### src/rtl/fm_pkg.sv
// fm_pkg: shared defaults and enums for the C/Occ table server.
package fm_pkg;
  localparam int SYM_W  = 2;
  localparam int C_W    = 8;
  localparam int OCC_AW = 8;
  localparam int OCC_DW = 32;
  typedef enum logic [1:0] {IDLE, ISSUED, RESP} lane_state_e;
  typedef enum logic {REQ_C, REQ_OCC} req_kind_e;
endpackage

### src/rtl/fm_table_server_if.sv
// fm_table_server_if: per-lane request/response bundle between lanes and the table server.
interface fm_table_server_if #(
  parameter int NUM_LANES = 4,
  parameter int OCC_AW    = 8,
  parameter int OCC_DW    = 32
);
  logic [NUM_LANES-1:0]        req_valid;
  logic [NUM_LANES-1:0]        req_ready;
  logic [NUM_LANES-1:0]        req_is_occ;
  logic [NUM_LANES*OCC_AW-1:0] req_addr;
  logic [NUM_LANES-1:0]        rsp_valid;
  logic [NUM_LANES-1:0]        rsp_ready;
  logic [NUM_LANES*OCC_DW-1:0] rsp_data;
  modport master (output req_valid, req_is_occ, req_addr, rsp_ready,
                  input  req_ready, rsp_valid, rsp_data);
  modport slave  (input  req_valid, req_is_occ, req_addr, rsp_ready,
                  output req_ready, rsp_valid, rsp_data);
endinterface

### src/rtl/fm_rr_arbiter.sv
// fm_rr_arbiter: round-robin pick starting at ptr; reports the one-hot winner and the pointer past it.
module fm_rr_arbiter #(
  parameter int NUM_LANES = 4,
  parameter int PW = NUM_LANES > 1 ? $clog2(NUM_LANES) : 1
) (
  input  logic [PW-1:0]        ptr,
  input  logic [NUM_LANES-1:0] req,
  output logic [NUM_LANES-1:0] grant,
  output logic [PW-1:0]        nxt,
  output logic                 any
);
  logic [PW-1:0] idx;
  always_comb begin
    grant = '0;
    nxt   = ptr;
    any   = 1'b0;
    idx   = '0;
    for (int k = 0; k < NUM_LANES; k++) begin
      idx = PW'((int'(ptr) + k) % NUM_LANES);
      if (!any && req[idx]) begin
        any        = 1'b1;
        grant[idx] = 1'b1;
        nxt        = PW'((int'(idx) + 1) % NUM_LANES);
      end
    end
  end
endmodule

### src/rtl/fm_table_server.sv
// fm_table_server: round-robin shared C/Occ ROM lookup server for NUM_LANES lanes.
// OCC_DUAL_PORT_EN adds a second Occ grant per cycle on the rom_Occ port 2.
module fm_table_server #(
  parameter int NUM_LANES = 4,
  parameter int SYM_W     = fm_pkg::SYM_W,
  parameter int C_W       = fm_pkg::C_W,
  parameter int OCC_AW    = fm_pkg::OCC_AW,
  parameter int OCC_DW    = fm_pkg::OCC_DW
) (
  input  logic              clk,
  input  logic              rst_n,
  fm_table_server_if.slave  lanes,
  output logic              ce_rom_C_o,
  output logic [SYM_W-1:0]  addr_rom_C_o,
  input  logic [C_W-1:0]    data_C_i,
  output logic              ce_rom_Occ_o,
  output logic [OCC_AW-1:0] addr1_rom_Occ_o,
  input  logic [OCC_DW-1:0] data_1_i,
  output logic [OCC_AW-1:0] addr2_rom_Occ_o,
  input  logic [OCC_DW-1:0] data_2_i
);
  import fm_pkg::*;
  localparam int PW = NUM_LANES > 1 ? $clog2(NUM_LANES) : 1;
  logic [NUM_LANES-1:0] req_c, req_o, g_c, g_o1, g_o2, idle;
  logic [PW-1:0]        ptr_c, ptr_o, nxt_c, nxt_o1, nxt_o2;
  logic                 any_c, any_o1, any_o2;
  logic [SYM_W-1:0]     a_c;
  logic [OCC_AW-1:0]    a_o1, a_o2;
  assign req_c = lanes.req_valid & ~lanes.req_is_occ & idle;
  assign req_o = lanes.req_valid & lanes.req_is_occ & idle;
  assign lanes.req_ready = (g_c | g_o1 | g_o2) & {NUM_LANES{rst_n}};
  fm_rr_arbiter #(.NUM_LANES(NUM_LANES)) u_arb_c (
    .ptr(ptr_c), .req(req_c), .grant(g_c), .nxt(nxt_c), .any(any_c));
  fm_rr_arbiter #(.NUM_LANES(NUM_LANES)) u_arb_o1 (
    .ptr(ptr_o), .req(req_o), .grant(g_o1), .nxt(nxt_o1), .any(any_o1));
`ifdef OCC_DUAL_PORT_EN
  // Same pointer with the first winner masked: yields the next requester after it in RR order.
  fm_rr_arbiter #(.NUM_LANES(NUM_LANES)) u_arb_o2 (
    .ptr(ptr_o), .req(req_o & ~g_o1), .grant(g_o2), .nxt(nxt_o2), .any(any_o2));
`else
  assign g_o2   = '0;
  assign nxt_o2 = ptr_o;
  assign any_o2 = 1'b0;
`endif
  always_comb begin
    a_c  = '0;
    a_o1 = '0;
    a_o2 = '0;
    for (int i = 0; i < NUM_LANES; i++) begin
      a_c  = g_c[i]  ? lanes.req_addr[i*OCC_AW +: SYM_W]  : a_c;
      a_o1 = g_o1[i] ? lanes.req_addr[i*OCC_AW +: OCC_AW] : a_o1;
      a_o2 = g_o2[i] ? lanes.req_addr[i*OCC_AW +: OCC_AW] : a_o2;
    end
  end
  always_ff @(posedge clk or negedge rst_n) begin
    if (!rst_n) begin
      ce_rom_C_o      <= 1'b0;
      addr_rom_C_o    <= '0;
      ce_rom_Occ_o    <= 1'b0;
      addr1_rom_Occ_o <= '0;
      addr2_rom_Occ_o <= '0;
      ptr_c           <= '0;
      ptr_o           <= '0;
    end else begin
      ce_rom_C_o   <= any_c;
      ce_rom_Occ_o <= any_o1;
      if (any_c) begin
        addr_rom_C_o <= a_c;
        ptr_c        <= nxt_c;
      end
      if (any_o1) begin
        addr1_rom_Occ_o <= a_o1;
        ptr_o           <= any_o2 ? nxt_o2 : nxt_o1;
      end
      if (any_o2) addr2_rom_Occ_o <= a_o2;
    end
  end
  for (genvar i = 0; i < NUM_LANES; i++) begin : g_lane
    lane_state_e       st, st_n;
    req_kind_e         kind;
    logic              p2;
    logic [OCC_DW-1:0] data_q;
    logic              gnt;
    assign gnt   = g_c[i] | g_o1[i] | g_o2[i];
    assign idle[i] = st == IDLE;
    assign lanes.rsp_valid[i] = st == RESP;
    assign lanes.rsp_data[i*OCC_DW +: OCC_DW] = data_q;
    always_comb begin
      st_n = st == IDLE   ? (gnt ? ISSUED : IDLE) :
             st == ISSUED ? RESP :
             (lanes.rsp_ready[i] ? IDLE : RESP);
    end
    always_ff @(posedge clk or negedge rst_n) begin
      if (!rst_n) begin
        st     <= IDLE;
        kind   <= REQ_C;
        p2     <= 1'b0;
        data_q <= '0;
      end else begin
        st <= st_n;
        if (st == IDLE) begin
          kind <= (g_o1[i] | g_o2[i]) ? REQ_OCC : REQ_C;
          p2   <= g_o2[i];
        end
        if (st == ISSUED)
          data_q <= kind == REQ_OCC ? (p2 ? data_2_i : data_1_i) : OCC_DW'(data_C_i);
      end
    end
  end
endmodule
### src/flat_wrapper.sv
// flat-port wrapper written by rule: the top's interface ports become plain ports
module fm_table_server_flat import fm_pkg::*;
#(
  parameter int NUM_LANES = 4,
  parameter int SYM_W     = fm_pkg::SYM_W,
  parameter int C_W       = fm_pkg::C_W,
  parameter int OCC_AW    = fm_pkg::OCC_AW,
  parameter int OCC_DW    = fm_pkg::OCC_DW
)
  (clk, rst_n, ce_rom_C_o, addr_rom_C_o, data_C_i, ce_rom_Occ_o, addr1_rom_Occ_o, data_1_i, addr2_rom_Occ_o, data_2_i, lanes_req_valid, lanes_req_is_occ, lanes_req_addr, lanes_rsp_ready, lanes_req_ready, lanes_rsp_valid, lanes_rsp_data);
  fm_table_server_if #(.NUM_LANES(NUM_LANES), .OCC_AW(OCC_AW), .OCC_DW(OCC_DW)) lanes_i ();
  input  logic clk;
  input  logic rst_n;
  output logic ce_rom_C_o;
  output logic [SYM_W-1:0] addr_rom_C_o;
  input  logic [C_W-1:0] data_C_i;
  output logic ce_rom_Occ_o;
  output logic [OCC_AW-1:0] addr1_rom_Occ_o;
  input  logic [OCC_DW-1:0] data_1_i;
  output logic [OCC_AW-1:0] addr2_rom_Occ_o;
  input  logic [OCC_DW-1:0] data_2_i;
  input wire logic [$bits(lanes_i.req_valid)-1:0] lanes_req_valid;
  input wire logic [$bits(lanes_i.req_is_occ)-1:0] lanes_req_is_occ;
  input wire logic [$bits(lanes_i.req_addr)-1:0] lanes_req_addr;
  input wire logic [$bits(lanes_i.rsp_ready)-1:0] lanes_rsp_ready;
  output wire logic [$bits(lanes_i.req_ready)-1:0] lanes_req_ready;
  output wire logic [$bits(lanes_i.rsp_valid)-1:0] lanes_rsp_valid;
  output wire logic [$bits(lanes_i.rsp_data)-1:0] lanes_rsp_data;
  assign lanes_i.req_valid = lanes_req_valid;
  assign lanes_i.req_is_occ = lanes_req_is_occ;
  assign lanes_i.req_addr = lanes_req_addr;
  assign lanes_i.rsp_ready = lanes_rsp_ready;
  assign lanes_req_ready = lanes_i.req_ready;
  assign lanes_rsp_valid = lanes_i.rsp_valid;
  assign lanes_rsp_data = lanes_i.rsp_data;
  fm_table_server #(.NUM_LANES(NUM_LANES), .SYM_W(SYM_W), .C_W(C_W), .OCC_AW(OCC_AW), .OCC_DW(OCC_DW)) u_core (.clk(clk), .rst_n(rst_n), .lanes(lanes_i), .ce_rom_C_o(ce_rom_C_o), .addr_rom_C_o(addr_rom_C_o), .data_C_i(data_C_i), .ce_rom_Occ_o(ce_rom_Occ_o), .addr1_rom_Occ_o(addr1_rom_Occ_o), .data_1_i(data_1_i), .addr2_rom_Occ_o(addr2_rom_Occ_o), .data_2_i(data_2_i));
endmodule
### config.mk
export PLATFORM = ihp-sg13g2
export DESIGN_NAME = fm_table_server_flat
export DESIGN_NICKNAME = d
export VERILOG_FILES = /design/src/rtl/fm_pkg.sv /design/src/rtl/fm_table_server_if.sv /design/src/rtl/fm_rr_arbiter.sv /design/src/rtl/fm_table_server.sv /design/src/flat_wrapper.sv
export SDC_FILE = /design/constraint.sdc
export NUM_CORES = 1
export LEC_CHECK = 0
export BUFFER_PORTS_ARGS = -buffer_cell sg13g2_buf_4
export CAP_MARGIN = 20
export CORE_ASPECT_RATIO = 2
export CORE_UTILIZATION = 45
export CTS_CLUSTER_SIZE = 5
export DETAILED_ROUTE_END_ITERATION = 10
export PLACE_DENSITY = 0.83
export SLEW_MARGIN = 10
export SYNTH_ARGS = -nofsm -noshare
export SYNTH_HDL_FRONTEND = slang
export SYNTH_SLANG_ARGS = --single-unit
### constraint.sdc
create_clock -name clk -period 1.15 [get_ports clk]
set_input_delay 0 -clock clk [delete_from_list [all_inputs] [get_ports clk]]
set_output_delay 0 -clock clk [all_outputs]
set_load 0.02 [all_outputs]
### ihp-sg13g2_excerpts/config.mk
# Some lines of ihp-sg13g2/config.mk
# The design's config.mk overrides what is set with ?=.
export DONT_USE_CELLS += \
sg13g2_lgcp_1 \
sg13g2_sighold \
sg13g2_slgcp_1 \
sg13g2_dfrbp_2
export MIN_ROUTING_LAYER    ?= Metal2
export MAX_ROUTING_LAYER    ?= Metal5
### ihp-sg13g2_excerpts/tech.lef
# Some lines of ihp-sg13g2/lef/sg13g2_tech.lef
LAYER Metal1
  TYPE ROUTING ;
  DIRECTION HORIZONTAL ;
  PITCH 0.42 ;
  WIDTH 0.16 ;
END Metal1
LAYER Metal2
  TYPE ROUTING ;
  DIRECTION VERTICAL ;
  PITCH 0.48 ;
  WIDTH 0.20 ;
END Metal2
LAYER Metal3
  TYPE ROUTING ;
  DIRECTION HORIZONTAL ;
  PITCH 0.42 ;
  WIDTH 0.20 ;
END Metal3
LAYER Metal4
  TYPE ROUTING ;
  DIRECTION VERTICAL ;
  PITCH 0.48 ;
  WIDTH 0.20 ;
END Metal4
LAYER Metal5
  TYPE ROUTING ;
  DIRECTION HORIZONTAL ;
  PITCH 0.42 ;
  WIDTH 0.20 ;
END Metal5
# Some lines of ihp-sg13g2/lef/sg13g2_stdcell.lef
SITE CoreSite
  CLASS CORE ;
  SIZE 0.48 BY 3.78 ;
END CoreSite
### ihp-sg13g2_excerpts/setRC.tcl
# Some lines of ihp-sg13g2/setRC.tcl
# Resistance in kohm and capacitance in pF, per um of wire. Final timing uses extracted values instead.
set_layer_rc -layer Metal2 -resistance 2.53519E-03 -capacitance 1.69121E-04
set_layer_rc -layer Metal3 -resistance 1.54329E-03 -capacitance 1.82832E-04
set_layer_rc -layer Metal4 -resistance 6.31424E-04 -capacitance 1.66454E-04
set_layer_rc -layer Metal5 -resistance 6.84051E-04 -capacitance 8.57431E-05
set_wire_rc -signal -resistance 2.07259E-03 -capacitance 1.73072E-04
set_wire_rc -clock -resistance 2.48603E-03 -capacitance 1.44812E-04
### ihp-sg13g2_excerpts/cells.lib
/* Excerpt of the cell library that the flow read, with its values unchanged. It holds, for a
   selection of cell families, the type with the most total area after synthesis of the first run.
   Some cells of the worst setup path after layout of the first run are included. Some of that
   path's arcs have their delay table, with only the index points near the path's slews and loads.
   The other tables are samples, cut to their first index points. Other cells, attributes and tables
   are omitted. */
/* ihp-sg13g2/lib/sg13g2_stdcell_typ_1p20V_25C.lib */
library (sg13g2_stdcell_typ_1p20V_25C) {
  delay_model : table_lookup;
  capacitive_load_unit (1,pf);
  leakage_power_unit : "1pW";
  time_unit : "1ns";
  voltage_unit : "1V";
  nom_temperature : 25;
  nom_voltage : 1.2;
  operating_conditions (sg13g2_stdcell_typ_1p20V_25C) {
    process : 1;
    temperature : 25;
    voltage : 1.2;
  }
  lu_table_template (TIMING_DELAY_7x7ds1) {
    variable_1 : input_net_transition;
    variable_2 : total_output_net_capacitance;
  }
  power_lut_template (passive_POWER_7x1ds1) {
    variable_1 : input_transition_time;
  }
  cell (sg13g2_a21oi_1) {
    area : 9.072;
    cell_leakage_power : 114.477;
    pin (Y) {
      direction : "output";
      function : "!((A1*A2)+B1)";
      max_capacitance : 0.3;
    }
    pin (A1) {
      direction : "input";
      capacitance : 0.00301392;
    }
    pin (A2) {
      direction : "input";
      capacitance : 0.00304949;
    }
    pin (B1) {
      direction : "input";
      capacitance : 0.00287829;
    }
  }
  cell (sg13g2_a21oi_2) {
    area : 14.5152;
    pin (Y) {
      direction : "output";
      function : "!((A1*A2)+B1)";
      max_capacitance : 0.6;
      timing () {
        related_pin : "A2";
        timing_sense : negative_unate;
        timing_type : combinational;
        cell_fall (TIMING_DELAY_7x7ds1) {
          index_1 ("0.0966, 0.174");
          index_2 ("0.001, 0.0468, 0.078");
          values ( \
            "0.0687005, 0.175312, 0.239961", \
            "0.0866366, 0.20758, 0.274904" \
          );
        }
      }
    }
    pin (A1) {
      direction : "input";
      capacitance : 0.00581304;
    }
    pin (A2) {
      direction : "input";
      capacitance : 0.00608028;
    }
    pin (B1) {
      direction : "input";
      capacitance : 0.00564011;
    }
  }
  cell (sg13g2_buf_2) {
    area : 9.072;
    pin (X) {
      direction : "output";
      function : "A";
      max_capacitance : 0.6;
      timing () {
        related_pin : "A";
        timing_sense : positive_unate;
        timing_type : combinational;
        cell_rise (TIMING_DELAY_7x7ds1) {
          index_1 ("0.0186, 0.0966, 0.174");
          index_2 ("0.001, 0.0468");
          values ( \
            "0.0560683, 0.126202", \
            "0.0935084, 0.164723", \
            "0.117733, 0.190429" \
          );
        }
      }
    }
    pin (A) {
      direction : "input";
      capacitance : 0.00261926;
    }
  }
  cell (sg13g2_dfrbpq_1) {
    area : 48.9888;
    cell_leakage_power : 510.516;
    pin (Q) {
      direction : "output";
      function : "IQ";
      max_capacitance : 0.3;
      timing () {
        related_pin : "CLK";
        timing_sense : non_unate;
        timing_type : rising_edge;
        cell_fall (TIMING_DELAY_7x7ds1) {
          index_1 ("0.0186, 0.0966, 0.174");
          index_2 ("0.001, 0.0234, 0.039");
          values ( \
            "0.154285, 0.209118, 0.243731", \
            "0.191894, 0.246853, 0.281603", \
            "0.217177, 0.272107, 0.306819" \
          );
        }
      }
    }
    pin (CLK) {
      direction : "input";
      capacitance : 0.00276968;
      internal_power () {
        rise_power (passive_POWER_7x1ds1) {
          index_1 ("0.0186, 0.0966, 0.174");
          values ( \
            "0.0110468, 0.0106605, 0.0106869" \
          );
        }
      }
    }
    pin (D) {
      direction : "input";
      capacitance : 0.00141962;
    }
    pin (RESET_B) {
      direction : "input";
      capacitance : 0.00508666;
    }
    ff (IQ,IQN) {
      clear : "RESET_B'";
      clocked_on : "CLK";
      next_state : "D";
    }
  }
  cell (sg13g2_nand2_1) {
    area : 7.2576;
    cell_leakage_power : 81.2456;
    pin (Y) {
      direction : "output";
      function : "!(A*B)";
      max_capacitance : 0.3;
    }
    pin (A) {
      direction : "input";
      capacitance : 0.00288593;
    }
    pin (B) {
      direction : "input";
      capacitance : 0.00297812;
    }
  }
  cell (sg13g2_o21ai_1) {
    area : 9.072;
    cell_leakage_power : 126.64;
    pin (Y) {
      direction : "output";
      function : "!((A1+A2)*B1)";
      max_capacitance : 0.3;
      timing () {
        related_pin : "A1";
        timing_sense : negative_unate;
        timing_type : combinational;
        cell_rise (TIMING_DELAY_7x7ds1) {
          index_1 ("0.0186, 0.0966");
          index_2 ("0.001, 0.0234");
          values ( \
            "0.0668415, 0.223627", \
            "0.0953483, 0.256032" \
          );
        }
      }
    }
    pin (A1) {
      direction : "input";
      capacitance : 0.00337155;
    }
    pin (A2) {
      direction : "input";
      capacitance : 0.0033406;
    }
    pin (B1) {
      direction : "input";
      capacitance : 0.00320963;
    }
  }
}
# Cells and area after synthesis of the first run, for the excerpt's cell types
# synth_cell_usage
lib_cell	n	total_area_um2
dfrbpq_1	156	7642.3
nand2_1	234	1698.3
o21ai_1	146	1324.5
a21oi_1	48	435.5
buf_2	3	27.2
types not in the excerpt (19)	216	1962.0
all cells	803	13089.7

# Cell delays on the worst setup path of the routed design of the first run
# Loads are pin plus wire capacitance. Wire resistance can move a delay away from a plain table lookup.
# layout_path_start
path_type	flip-flop to output port
launch_clk_at_ns	0.3636
# layout_path_arcs
lib_cell	pins	edge_in_out	wire_delay_in_ns	input_slew_ns	fanout	output_load_pF	cell_delay_ns
dfrbpq_1	CLK->Q	rise->fall	0.0000	0.0247	2	0.0091	0.1770
nor2_2	A->Y	fall->rise	0.0000	0.0367	5	0.0228	0.1113
buf_2	A->X	rise->rise	0.0004	0.1088	3	0.0134	0.1167
a22oi_1	A1->Y	rise->fall	0.0001	0.0409	1	0.0050	0.0710
o21ai_1	A2->Y	fall->rise	0.0000	0.0778	1	0.0096	0.1431
a21oi_2	A2->Y	rise->fall	0.0002	0.1306	2	0.0192	0.1214
buf_8	A->X	fall->fall	0.0003	0.0843	2	0.0068	0.0964
o21ai_1	A1->Y	fall->rise	0.0000	0.0206	1	0.0150	0.1653
inv_2	A->Y	rise->fall	0.0003	0.1807	1	0.0217	0.0927
buf_8	A->X	fall->fall	0.0006	0.0689	1	0.0330	0.0981
# layout_capture
arrival_ns	1.5596
required_ns	1.1500
slack_ns	-0.4096

==> flow_summary_export.csv, run 1 <==
group,metric,value,unit
detailed_routing,drtIter0Drc,758,
detailed_routing,drtAntennaViolNets,0,
detailed_routing,drc,0,
critical_path,critPathArrivalTime,1560,ps
placed_design,placed_area,0.0173,mm²
timing,setup-violations-final,19,
floorplan,die_x,156,µm
synthesis,synthTopCellsByCount,"nand2_1 (234), dfrbpq_1 (156), o21ai_1 (146), buf_1 (57), a21oi_1 (48)",
pwr,ir_drop,0.0215,V
critical_path,crit_fanout,5,
timing,timing.final.max_slew_violations,0,
timing,worst_pin_slew,278,ps
cts,path_clk_slew,30,ps
cts,clk_latency,370,ps
synthesis,yosys.area.top_type,"dfrbpq_1",
pwr,power.leakage,0.733,µW
timing,period_minus_slack,1560,ps
critical_path,crit_path_end_kind,"primary output",
final_layout,antenna_cells,0,
detailed_routing,via_per_inst,6.48,
global_routing,grt_pass1_vias,8100,
critical_path,crit_type,"reg2out",
placed_design,placed_cells,1130,
cts,cts_tree,"done",
min_path,hold_path_class,"in2reg",
timing,fin_skew,9.77,ps
final_layout,drive_gt1_frac,0.287,
detailed_routing,wl_per_cell,34.4,µm
critical_path,cp-startpoint,"u_core.g_lane[2].st[0]",
synthesis,synth_cells,803,
detailed_routing,drt-total-wl,45.1,mm
synthesis,yosysWarnings,1,
cts,cts.sinks,156,
synthesis,synth.distinct_cells,24,
pwr,power.total,25800,µW
detailed_routing,vias,8478,
timing,relSlewSlack,0.889,
synthesis,synth_most_common_cell,"nand2_1",
synthesis,synthFlopType,"dfrbpq_1",
placed_design,io_buffers,233,
synthesis,ys_seq_area_frac,0.584,
cts,cts_buffers,49,
final_layout,finalNonFillerCells,1308,
timing,finalCritPeriodShare,1.36,
floorplan,rows,63,
final_layout,stdcell_area,0.0208,mm²
floorplan,dieHeight,276,µm
cts,cts_max_path_buffers,3,
flow_run,maxCapViolCount,0,
run_status,status,"complete, but fails checks",
placed_design,gp_congestion,0.646,
critical_path,regToRegStartpoint,"u_core.g_lane[2].st[0]",
final_layout,syn_to_final_growth,58.6,%
synthesis,yosysTopAreaCellShare,0.584,
detailed_routing,first_pass_iters,5,
min_path,worstHoldStart,"lanes_req_valid[2]",
timing,rsz0062_at_grt,"true",
floorplan,start_util,0.458,
global_routing,antenna_found_initial,0,
global_routing,gr-usage-all-layers,0.138,
critical_path,cp_data_required_time,1150,ps
timing,drv_fanout,1,
cts,htree_levels,5,
floorplan,tap_cells,0,
pwr,power.density,1240,mW/mm²
timing,fin_worst_hold_slack,112,ps
synthesis,synth_area_leaders,"dfrbpq_1 (58%), nand2_1 (13%), o21ai_1 (10%)",
timing,max_freq,0.641,GHz
synthesis,synth.avg_cell_area,16.3,µm²
placed_design,dpl.hpwl,28.1,mm
critical_path,start_kind,"flop",
cts,root_buffer,"buf_8",
global_routing,grt_max_degree,17,
floorplan,dieArea,0.0430,mm²
floorplan,ios,274,
final_layout,final_nets,1424,
synthesis,netlist_area,0.0131,mm²
global_routing,grt_pass1_wl,65.3,mm
global_routing,overflow,0,
synthesis,ys_seq_elements,156,
floorplan,fp.coreArea,0.0286,mm²
timing,setup_slack,-410,ps
timing,hold_viol_final,0,
run_status,violations,"fanout limit, setup timing",
timing,tns,-3930,ps
[worst max-delay path, cell delays in order, from the launching register on]
cell and delay, ps:
dfrbpq_1 180, nor2_2 110, buf_2 120, a22oi_1 70, o21ai_1 140, a21oi_2 120, buf_8 100, o21ai_1 170
inv_2 90, buf_8 100
[path summary, 6_finish.rpt]
kind / to / slack, ps / cells past startpoint
max: lanes_req_ready[0] / -410 / 9
min: u_core.nxt_o2[0] / 110 / 4
max reg2reg: u_core.ptr_c[0] / -280 / 15
min reg2reg: u_core.g_lane[1].data_q[19] / 290 / 2
max in group asynchronous: u_core.g_lane[3].data_q[11] / 430 / 4
min in group asynchronous: u_core.g_lane[3].data_q[3] / 330 / 3
[logic make-up after synthesis]
family,share of synthesized area
other,0.000554
flip-flops,0.584
AND/OR/NAND/NOR,0.190
buffers and inverters,0.0520
AO/OA/AOI/OAI,0.173
[stage by stage]
stage	setup WS, ps	utilization
global placement	16.3	0.606
CTS	-270	0.718
detailed placement	-48.5	0.606
global route	-528	0.727
finish	-410	0.727
floorplan	101	-
[sequential cells by signal (all words and copies together) (netlist names)]
register                count
u_core.ptr_c                2
u_core.addr_rom_C_o         2
u_core.addr1_rom_Occ_o      8
u_core.g_lane.data_q      128
u_core.nxt_o2               2
u_core.g_lane.kind          4
u_core.ce_rom_Occ_o         1
u_core.g_lane.st            8
u_core.ce_rom_C_o           1
[timing repair]
action | CTS | global route
endpoints found under the hold margin | 155 | 0
setup buffers | 40 | 18
hold buffers | 80 | 0
pin swaps | 27 | 21
resized for setup | 24 | 38
endpoints found under the setup margin | 15 | 40
cloned | 0 | 0
[final cells by class]
class                      count  area [µm²]
tie                            8        58.1
clock buffer                  49        1500
fill                        1061        7810
sequential                   156        7650
clock inverter                 4        21.8
timing repair buffer         513        6600
multi-input combinational    557        4810
inverter                      21         118
[per-layer routing]
layer   vias to the layer above  routed length, µm  GRT usage
Metal4                       16               5550     0.0243
Metal2                     3992              22400      0.373
Metal3                      642              17000      0.178
Metal5                        -                 54          0
Metal1                     3828                  -          -
[report_power, final]
part	internal (µW)	total (µW)	switching [µW]
clock network	4130	6020	1890
registers	10100	11100	970
logic	3780	8670	4890
[cell usage in the layout, fill, tap and decap left out]
master / n
nor2_2: 4
nor2b_1: 41
inv_2: 2
or2_1: 3
tielo: 8
buf_1: 133
inv_1: 23
nand3_1: 4
nor3_2: 1
dfrbpq_2: 5
buf_2: 38
nand2b_1: 7
a221oi_1: 12
buf_8: 53
dlygate4sd3_1: 80
or2_2: 1
buf_4: 242
nand2_2: 9
a21oi_1: 44
a22oi_1: 31
o21ai_1: 146
nor3_1: 1
nand2_1: 230
and4_1: 1
nand2b_2: 1
and2_1: 7
buf_16: 16
a21oi_2: 4
or3_1: 1
nor2_1: 9
dfrbpq_1: 151
(Power assumes the default switching activity.)
==> inputs of run 2 (changes only) <==
CORE_UTILIZATION = 50   (was 45)
PLACE_DENSITY = 0.9   (was 0.83)
==> flow_summary_export.csv, run 2 (synthesis gave the netlist of run 1 again) <==
group,metric,value,unit
floorplan,start_util,0.507,
timing,timing.final.max_slew_violations,0,
cts,path_clk_slew,30,ps
cts,cts.sinks,156,
critical_path,start_kind,"flop",
timing,drv_fanout,1,
critical_path,crit_buf_inv,5,
final_layout,seq_area,0.00765,mm²
timing,fin_skew,8.47,ps
final_layout,drive_gt1_frac,0.286,
global_routing,grt_pass1_vias,8230,
critical_path,cp_data_required_time,1150,ps
final_layout,stdcell_area,0.0206,mm²
global_routing,grt_max_degree,17,
final_layout,mostFrequentLayoutCell,"buf_4",
cts,clk_latency,370,ps
detailed_routing,via_per_inst,6.91,
detailed_routing,drc,0,
timing,setup-violations-final,20,
placed_design,dpl.hpwl,28.6,mm
pwr,power.leakage,0.574,µW
timing,finalCritPeriodShare,1.38,
critical_path,path_delay_family,"buffers and inverters",
floorplan,die_x,149,µm
final_layout,fillers,825,
critical_path,crit_type,"reg2out",
floorplan,fp.coreArea,0.0258,mm²
cts,cts_max_path_buffers,3,
pwr,power.density,1270,mW/mm²
detailed_routing,drt-total-wl,48.0,mm
global_routing,overflow,0,
floorplan,dieHeight,264,µm
final_layout,antenna_cells,0,
critical_path,cpMaxStageDelayCell,"dfrbpq_1",
final_layout,syn_to_final_growth,57.3,%
timing,max_freq,0.632,GHz
global_routing,grt_pass1_wl,68.3,mm
cts,cts_buffers,49,
final_layout,largest_reg_flops,128,
placed_design,io_buffers,233,
placed_design,place_ws,-71.0,ps
timing,relSlewSlack,0.890,
timing,worst_pin_slew,277,ps
critical_path,critPathArrivalTime,1580,ps
global_routing,antenna_found_initial,0,
pwr,ir_drop,0.0274,V
final_layout,multiInputGateArea,0.00481,mm²
placed_design,gp_congestion,0.597,
detailed_routing,wl_per_cell,37.1,µm
pwr,power.total,26100,µW
timing,tns,-4090,ps
cts,root_buffer,"buf_8",
global_routing,gr-usage-all-layers,0.160,
floorplan,tap_cells,0,
min_path,hold_path_class,"in2reg",
final_layout,reg_top3,"u_core.g_lane.data_q (128), u_core.addr1_rom_Occ_o (8), u_core.g_lane.st (8)",
floorplan,rows,60,
final_layout,largest_register,"u_core.g_lane.data_q",
critical_path,crit_path_end_kind,"primary output",
floorplan,dieArea,0.0394,mm²
floorplan,ios,274,
detailed_routing,drtAntennaViolNets,0,
flow_run,maxCapViolCount,0,
detailed_routing,first_pass_iters,5,
run_status,violations,"hold timing, fanout limit, setup timing",
timing,rsz0062_at_grt,"true",
detailed_routing,vias,8936,
critical_path,crit_chain,"nor2_2 -> buf_8 -> buf_1 -> a22oi_1 -> o21ai_1 -> a21oi_1 -> buf_4 -> o21ai_1 -> inv_1 -> buf_4",
timing,hold_viol_final,1,
timing,setup_slack,-433,ps
cts,htree_levels,5,
run_status,status,"complete, but fails checks",
critical_path,crit_fanout,6,
final_layout,final_nets,1410,
critical_path,critPathMaxStageDelay,180,ps
final_layout,layout_common_cells,"buf_4 (239), nand2_1 (233), dfrbpq_1 (153)",
cts,holdBufCountCts,80,
placed_design,placed_area,0.0173,mm²
detailed_routing,drtIter0Drc,1054,
timing,fin_worst_hold_slack,-3.59,ps
cts,cts_tree,"done",
timing,period_minus_slack,1580,ps
## run 2: cell type report
type,count,area share
repair buffers,499,0.312
clock inverters,4,0.00106
inverters,21,0.00555
tie cells,8,0.00282
flip-flops and latches,156,0.371
clock buffers,49,0.0731
multi-input cells,557,0.234
## run 2: report_power, final
group	internal [µW]	total [µW]	switching, µW
logic	3810	8960	5150
registers	10100	11000	928
clock network	4130	6180	2040
total	18000	26100	8110
## run 2: what timing repair did
action                                  CTS  global route
setup buffers                            24            16
gates resized for setup                  19            23
pin swaps                                31            15
endpoints found under the setup margin   14            42
hold endpoints to repair                144             1
## run 2: worst min-delay path, stage by stage
cell and delay (ps):
buf_4 70, nor2b_1 80, nand2_2 100, o21ai_1 80
## run 2: routing by layer
metal   track usage  part of all wire  wire, µm  vias up
Metal1            -                 -         -     3787
Metal2        0.425              0.49     23500     4259
Metal3        0.202              0.37     17900      872
Metal4       0.0377              0.14      6590       18
Metal5            0            0.0017        82        -
## run 2: worst paths after layout
check / slack, ps / end / depth (start not counted) / start
setup reg to reg: -370 / u_core.ptr_c[1] / 15 / u_core.g_lane[2].st[0]
max in group asynchronous: 380 / u_core.g_lane[2].data_q[7] / 4 / rst_n
hold reg to reg: 280 / u_core.g_lane[1].data_q[26] / 2 / u_core.g_lane[1].data_q[26]
hold / removal: -4 / u_core.ptr_c[0] / 4 / lanes_req_is_occ[2]
setup / recovery: -430 / lanes_req_ready[0] / 10 / u_core.g_lane[3].st[1]
min in group asynchronous: 360 / u_core.g_lane[2].st[0] / 3 / rst_n
## run 2: per-stage QoR
stage | cells | hold WS [ps] | utilization
finish | 1294 | -3.59 | 0.798
global route | 1294 | -24.0 | 0.798
CTS | 1278 | -63.6 | 0.790
detailed placement | 1123 | 157 | 0.669
global placement | 1123 | 157 | 0.669
floorplan | 810 | 76.7 | -
==> inputs of run 3 (changes only) <==
ABC_AREA = 1   (was unset)
PLACE_DENSITY = 0.89   (was 0.9)
SKIP_CTS_REPAIR_TIMING = 1   (was unset)
==> flow_summary_export.csv, run 3 <==
group,metric,value,unit
pwr,p_clk_frac,0.195,
timing,rsz0062_at_grt,"true",
timing,relSlewSlack,0.884,
synthesis,synthTopCellsByCount,"nand2_1 (168), inv_1 (167), dfrbpq_1 (156), nand3_1 (127), o21ai_1 (108)",
cts,path_clk_slew,30,ps
detailed_routing,first_pass_iters,7,
final_layout,largest_register,"u_core.g_lane.data_q",
min_path,hold_path_class,"in2reg",
floorplan,dieArea,0.0415,mm²
final_layout,drive_gt1_frac,0.290,
critical_path,worst-r2r-cell-count,17,
final_layout,post-route-util,0.804,
final_layout,fillers,855,
cts,htree_levels,5,
flow_run,maxCapViolCount,0,
timing,hold_viol_final,0,
critical_path,cp_data_required_time,1150,ps
critical_path,regToRegStartpoint,"u_core.nxt_o2[0]",
pwr,power.density,1420,mW/mm²
detailed_routing,drt-total-wl,51.9,mm
global_routing,antenna_found_initial,0,
pwr,p_sw,11000,µW
synthesis,synth_most_common_cell,"nand2_1",
placed_design,gp_congestion,0.601,
timing,setup_slack,-783,ps
synthesis,netlist_area,0.0139,mm²
floorplan,ios,274,
pwr,power.leakage,0.605,µW
detailed_routing,drtAntennaViolNets,0,
synthesis,synth_area_leaders,"dfrbpq_1 (55%), nand2_1 (8.7%), nand3_1 (8.3%)",
global_routing,overflow,0,
placed_design,placed_cells,1325,
synthesis,yosysWarnings,1,
cts,cts_buffers,49,
critical_path,crit_path_end_kind,"primary output",
placed_design,placed_area,0.0186,mm²
detailed_routing,wl_metal3,19.1,mm
final_layout,syn_to_final_growth,58.9,%
critical_path,critPathArrivalTime,1930,ps
timing,timing.final.max_slew_violations,0,
detailed_routing,drtIter0Drc,1086,
synthesis,yosys.area.top_type,"dfrbpq_1",
pwr,comb_power_share,0.434,
critical_path,reg2reg_slack,-780,ps
cts,root_buffer,"buf_8",
synthesis,synth.distinct_cells,24,
global_routing,grt_pass1_wl,63.2,mm
timing,worst_pin_slew,290,ps
final_layout,antenna_cells,0,
synthesis,ys_seq_elements,156,
floorplan,die_x,153,µm
placed_design,io_buffers,233,
synthesis,synth.avg_cell_area,14.8,µm²
pwr,sw_frac_of_total,0.349,
min_path,worstHoldStart,"lanes_rsp_ready[3]",
final_layout,mostFrequentLayoutCell,"buf_4",
pwr,power.total,31500,µW
global_routing,gr-usage-all-layers,0.138,
detailed_routing,vias,10100,
timing,setup-violations-final,29,
critical_path,cp-startpoint,"u_core.g_lane[1].st[1]",
timing,max_freq,0.517,GHz
min_path,hold_depth,3,
cts,cts_max_path_buffers,3,
pwr,ir_drop,0.0218,V
run_status,violations,"fanout limit, setup timing",
global_routing,grt_pass1_vias,8160,
final_layout,final_nets,1624,
critical_path,worst_r2r_endpoint,"u_core.nxt_o2[1]",
pwr,seqPwrFrac,0.372,
floorplan,start_util,0.506,
pwr,p_int,20500,µW
final_layout,stdcell_area,0.0221,mm²
min_path,min_to,"u_core.g_lane[3].st[1]",
final_layout,largest_reg_flops,128,
detailed_routing,wl_per_cell,34.4,µm
final_layout,finalNonFillerCells,1510,
floorplan,dieHeight,271,µm
placed_design,dpl.hpwl,32.1,mm
cts,cts.sinks,156,
detailed_routing,metal2Wirelength,25.2,mm
floorplan,tap_cells,0,
critical_path,crit_type,"reg2out",
detailed_routing,wl_metal4,7.46,mm
timing,period_minus_slack,1930,ps
run_status,status,"complete, but fails checks",
cts,cts_tree,"done",
timing,fin_skew,12.3,ps
synthesis,ys_seq_area_frac,0.548,
global_routing,grt_max_degree,17,
floorplan,fp.coreArea,0.0276,mm²
synthesis,synth_cells,940,
detailed_routing,drc,0,
cts,clk_latency,380,ps
critical_path,start_kind,"flop",
placed_design,place_ws,-356,ps
final_layout,reg_top3,"u_core.g_lane.data_q (128), u_core.addr1_rom_Occ_o (8), u_core.g_lane.st (8)",
final_layout,layout_common_cells,"buf_4 (235), buf_1 (190), inv_1 (161)",
critical_path,crit_fanout,5,
detailed_routing,via_per_inst,6.68,
synthesis,yosysTopAreaCellShare,0.548,
timing,finalCritPeriodShare,1.68,
timing,drv_fanout,1,
synthesis,synthFlopType,"dfrbpq_1",
floorplan,rows,62,
## run 3: cell type report
class	instances	area (µm²)	share of cell area
Multi-Input combinational cell	558	5030	0.227
Clock inverter	4	21.8	0.000983
Clock buffer	51	1520	0.0686
Sequential cell	156	7660	0.346
Timing Repair Buffer	560	6850	0.309
Tie cell	8	58.1	0.00262
Inverter	173	1010	0.0458
## run 3: layer usage
layer | GRT usage | part of all wire | vias to the layer above
Metal1 | - | - | 4311
Metal2 | 0.384 | 0.49 | 4759
Metal3 | 0.179 | 0.37 | 998
Metal4 | 0.0169 | 0.14 | 18
Metal5 | 0 | 0.0017 | -
## run 3: worst max-delay path by stage
stage | depth (start not counted) | slack [ps] | end
after floorplan | 15 | -120 | u_core.addr1_rom_Occ_o[0]
after global routing | 13 | -930 | lanes_req_ready[2]
final | 13 | -780 | lanes_req_ready[3]
after detailed placement | 15 | -360 | u_core.addr_rom_C_o[1]
after global placement | 13 | -280 | u_core.addr_rom_C_o[1]
after CTS | 13 | -700 | lanes_req_ready[3]
## run 3: kinds of logic after synthesis
group | count (synthesis) | share of synthesized area
buf+inv | 225 | 0.104
xor+xnor | 2 | 0.00208
flops | 156 | 0.548
other cells | 1 | 0.000521
simple gates | 371 | 0.220
compound gates | 185 | 0.125
## run 3: worst max-delay path, cell delays in order (launching register included)
cell      delay, ps
dfrbpq_1        180
nor2_2          100
buf_2           110
nand4_1         160
nand2_1         100
nand2_1         110
o21ai_1         120
inv_2           110
nor3_2          130
nor2_1           70
nand2_1          90
inv_2            60
a21oi_2         110
buf_8           110
## run 3: power groups by stage
stage	Sequential, µW	Combinational (µW)	Clock (µW)
floorplan	12300	4550	0
global placement	11500	10700	0
detailed placement	11600	11100	0
CTS	11600	11300	6070
global route	11800	14500	6360
finish	11700	13700	6130
## run 3: through the flow
stage | setup TNS, ps | hold slack, ps
finish | -14170 | 165
global route | -16890 | 146
CTS | -9210 | -235
detailed placement | -7170 | 159
global placement | -5580 | 155
floorplan | -1320 | 77.9
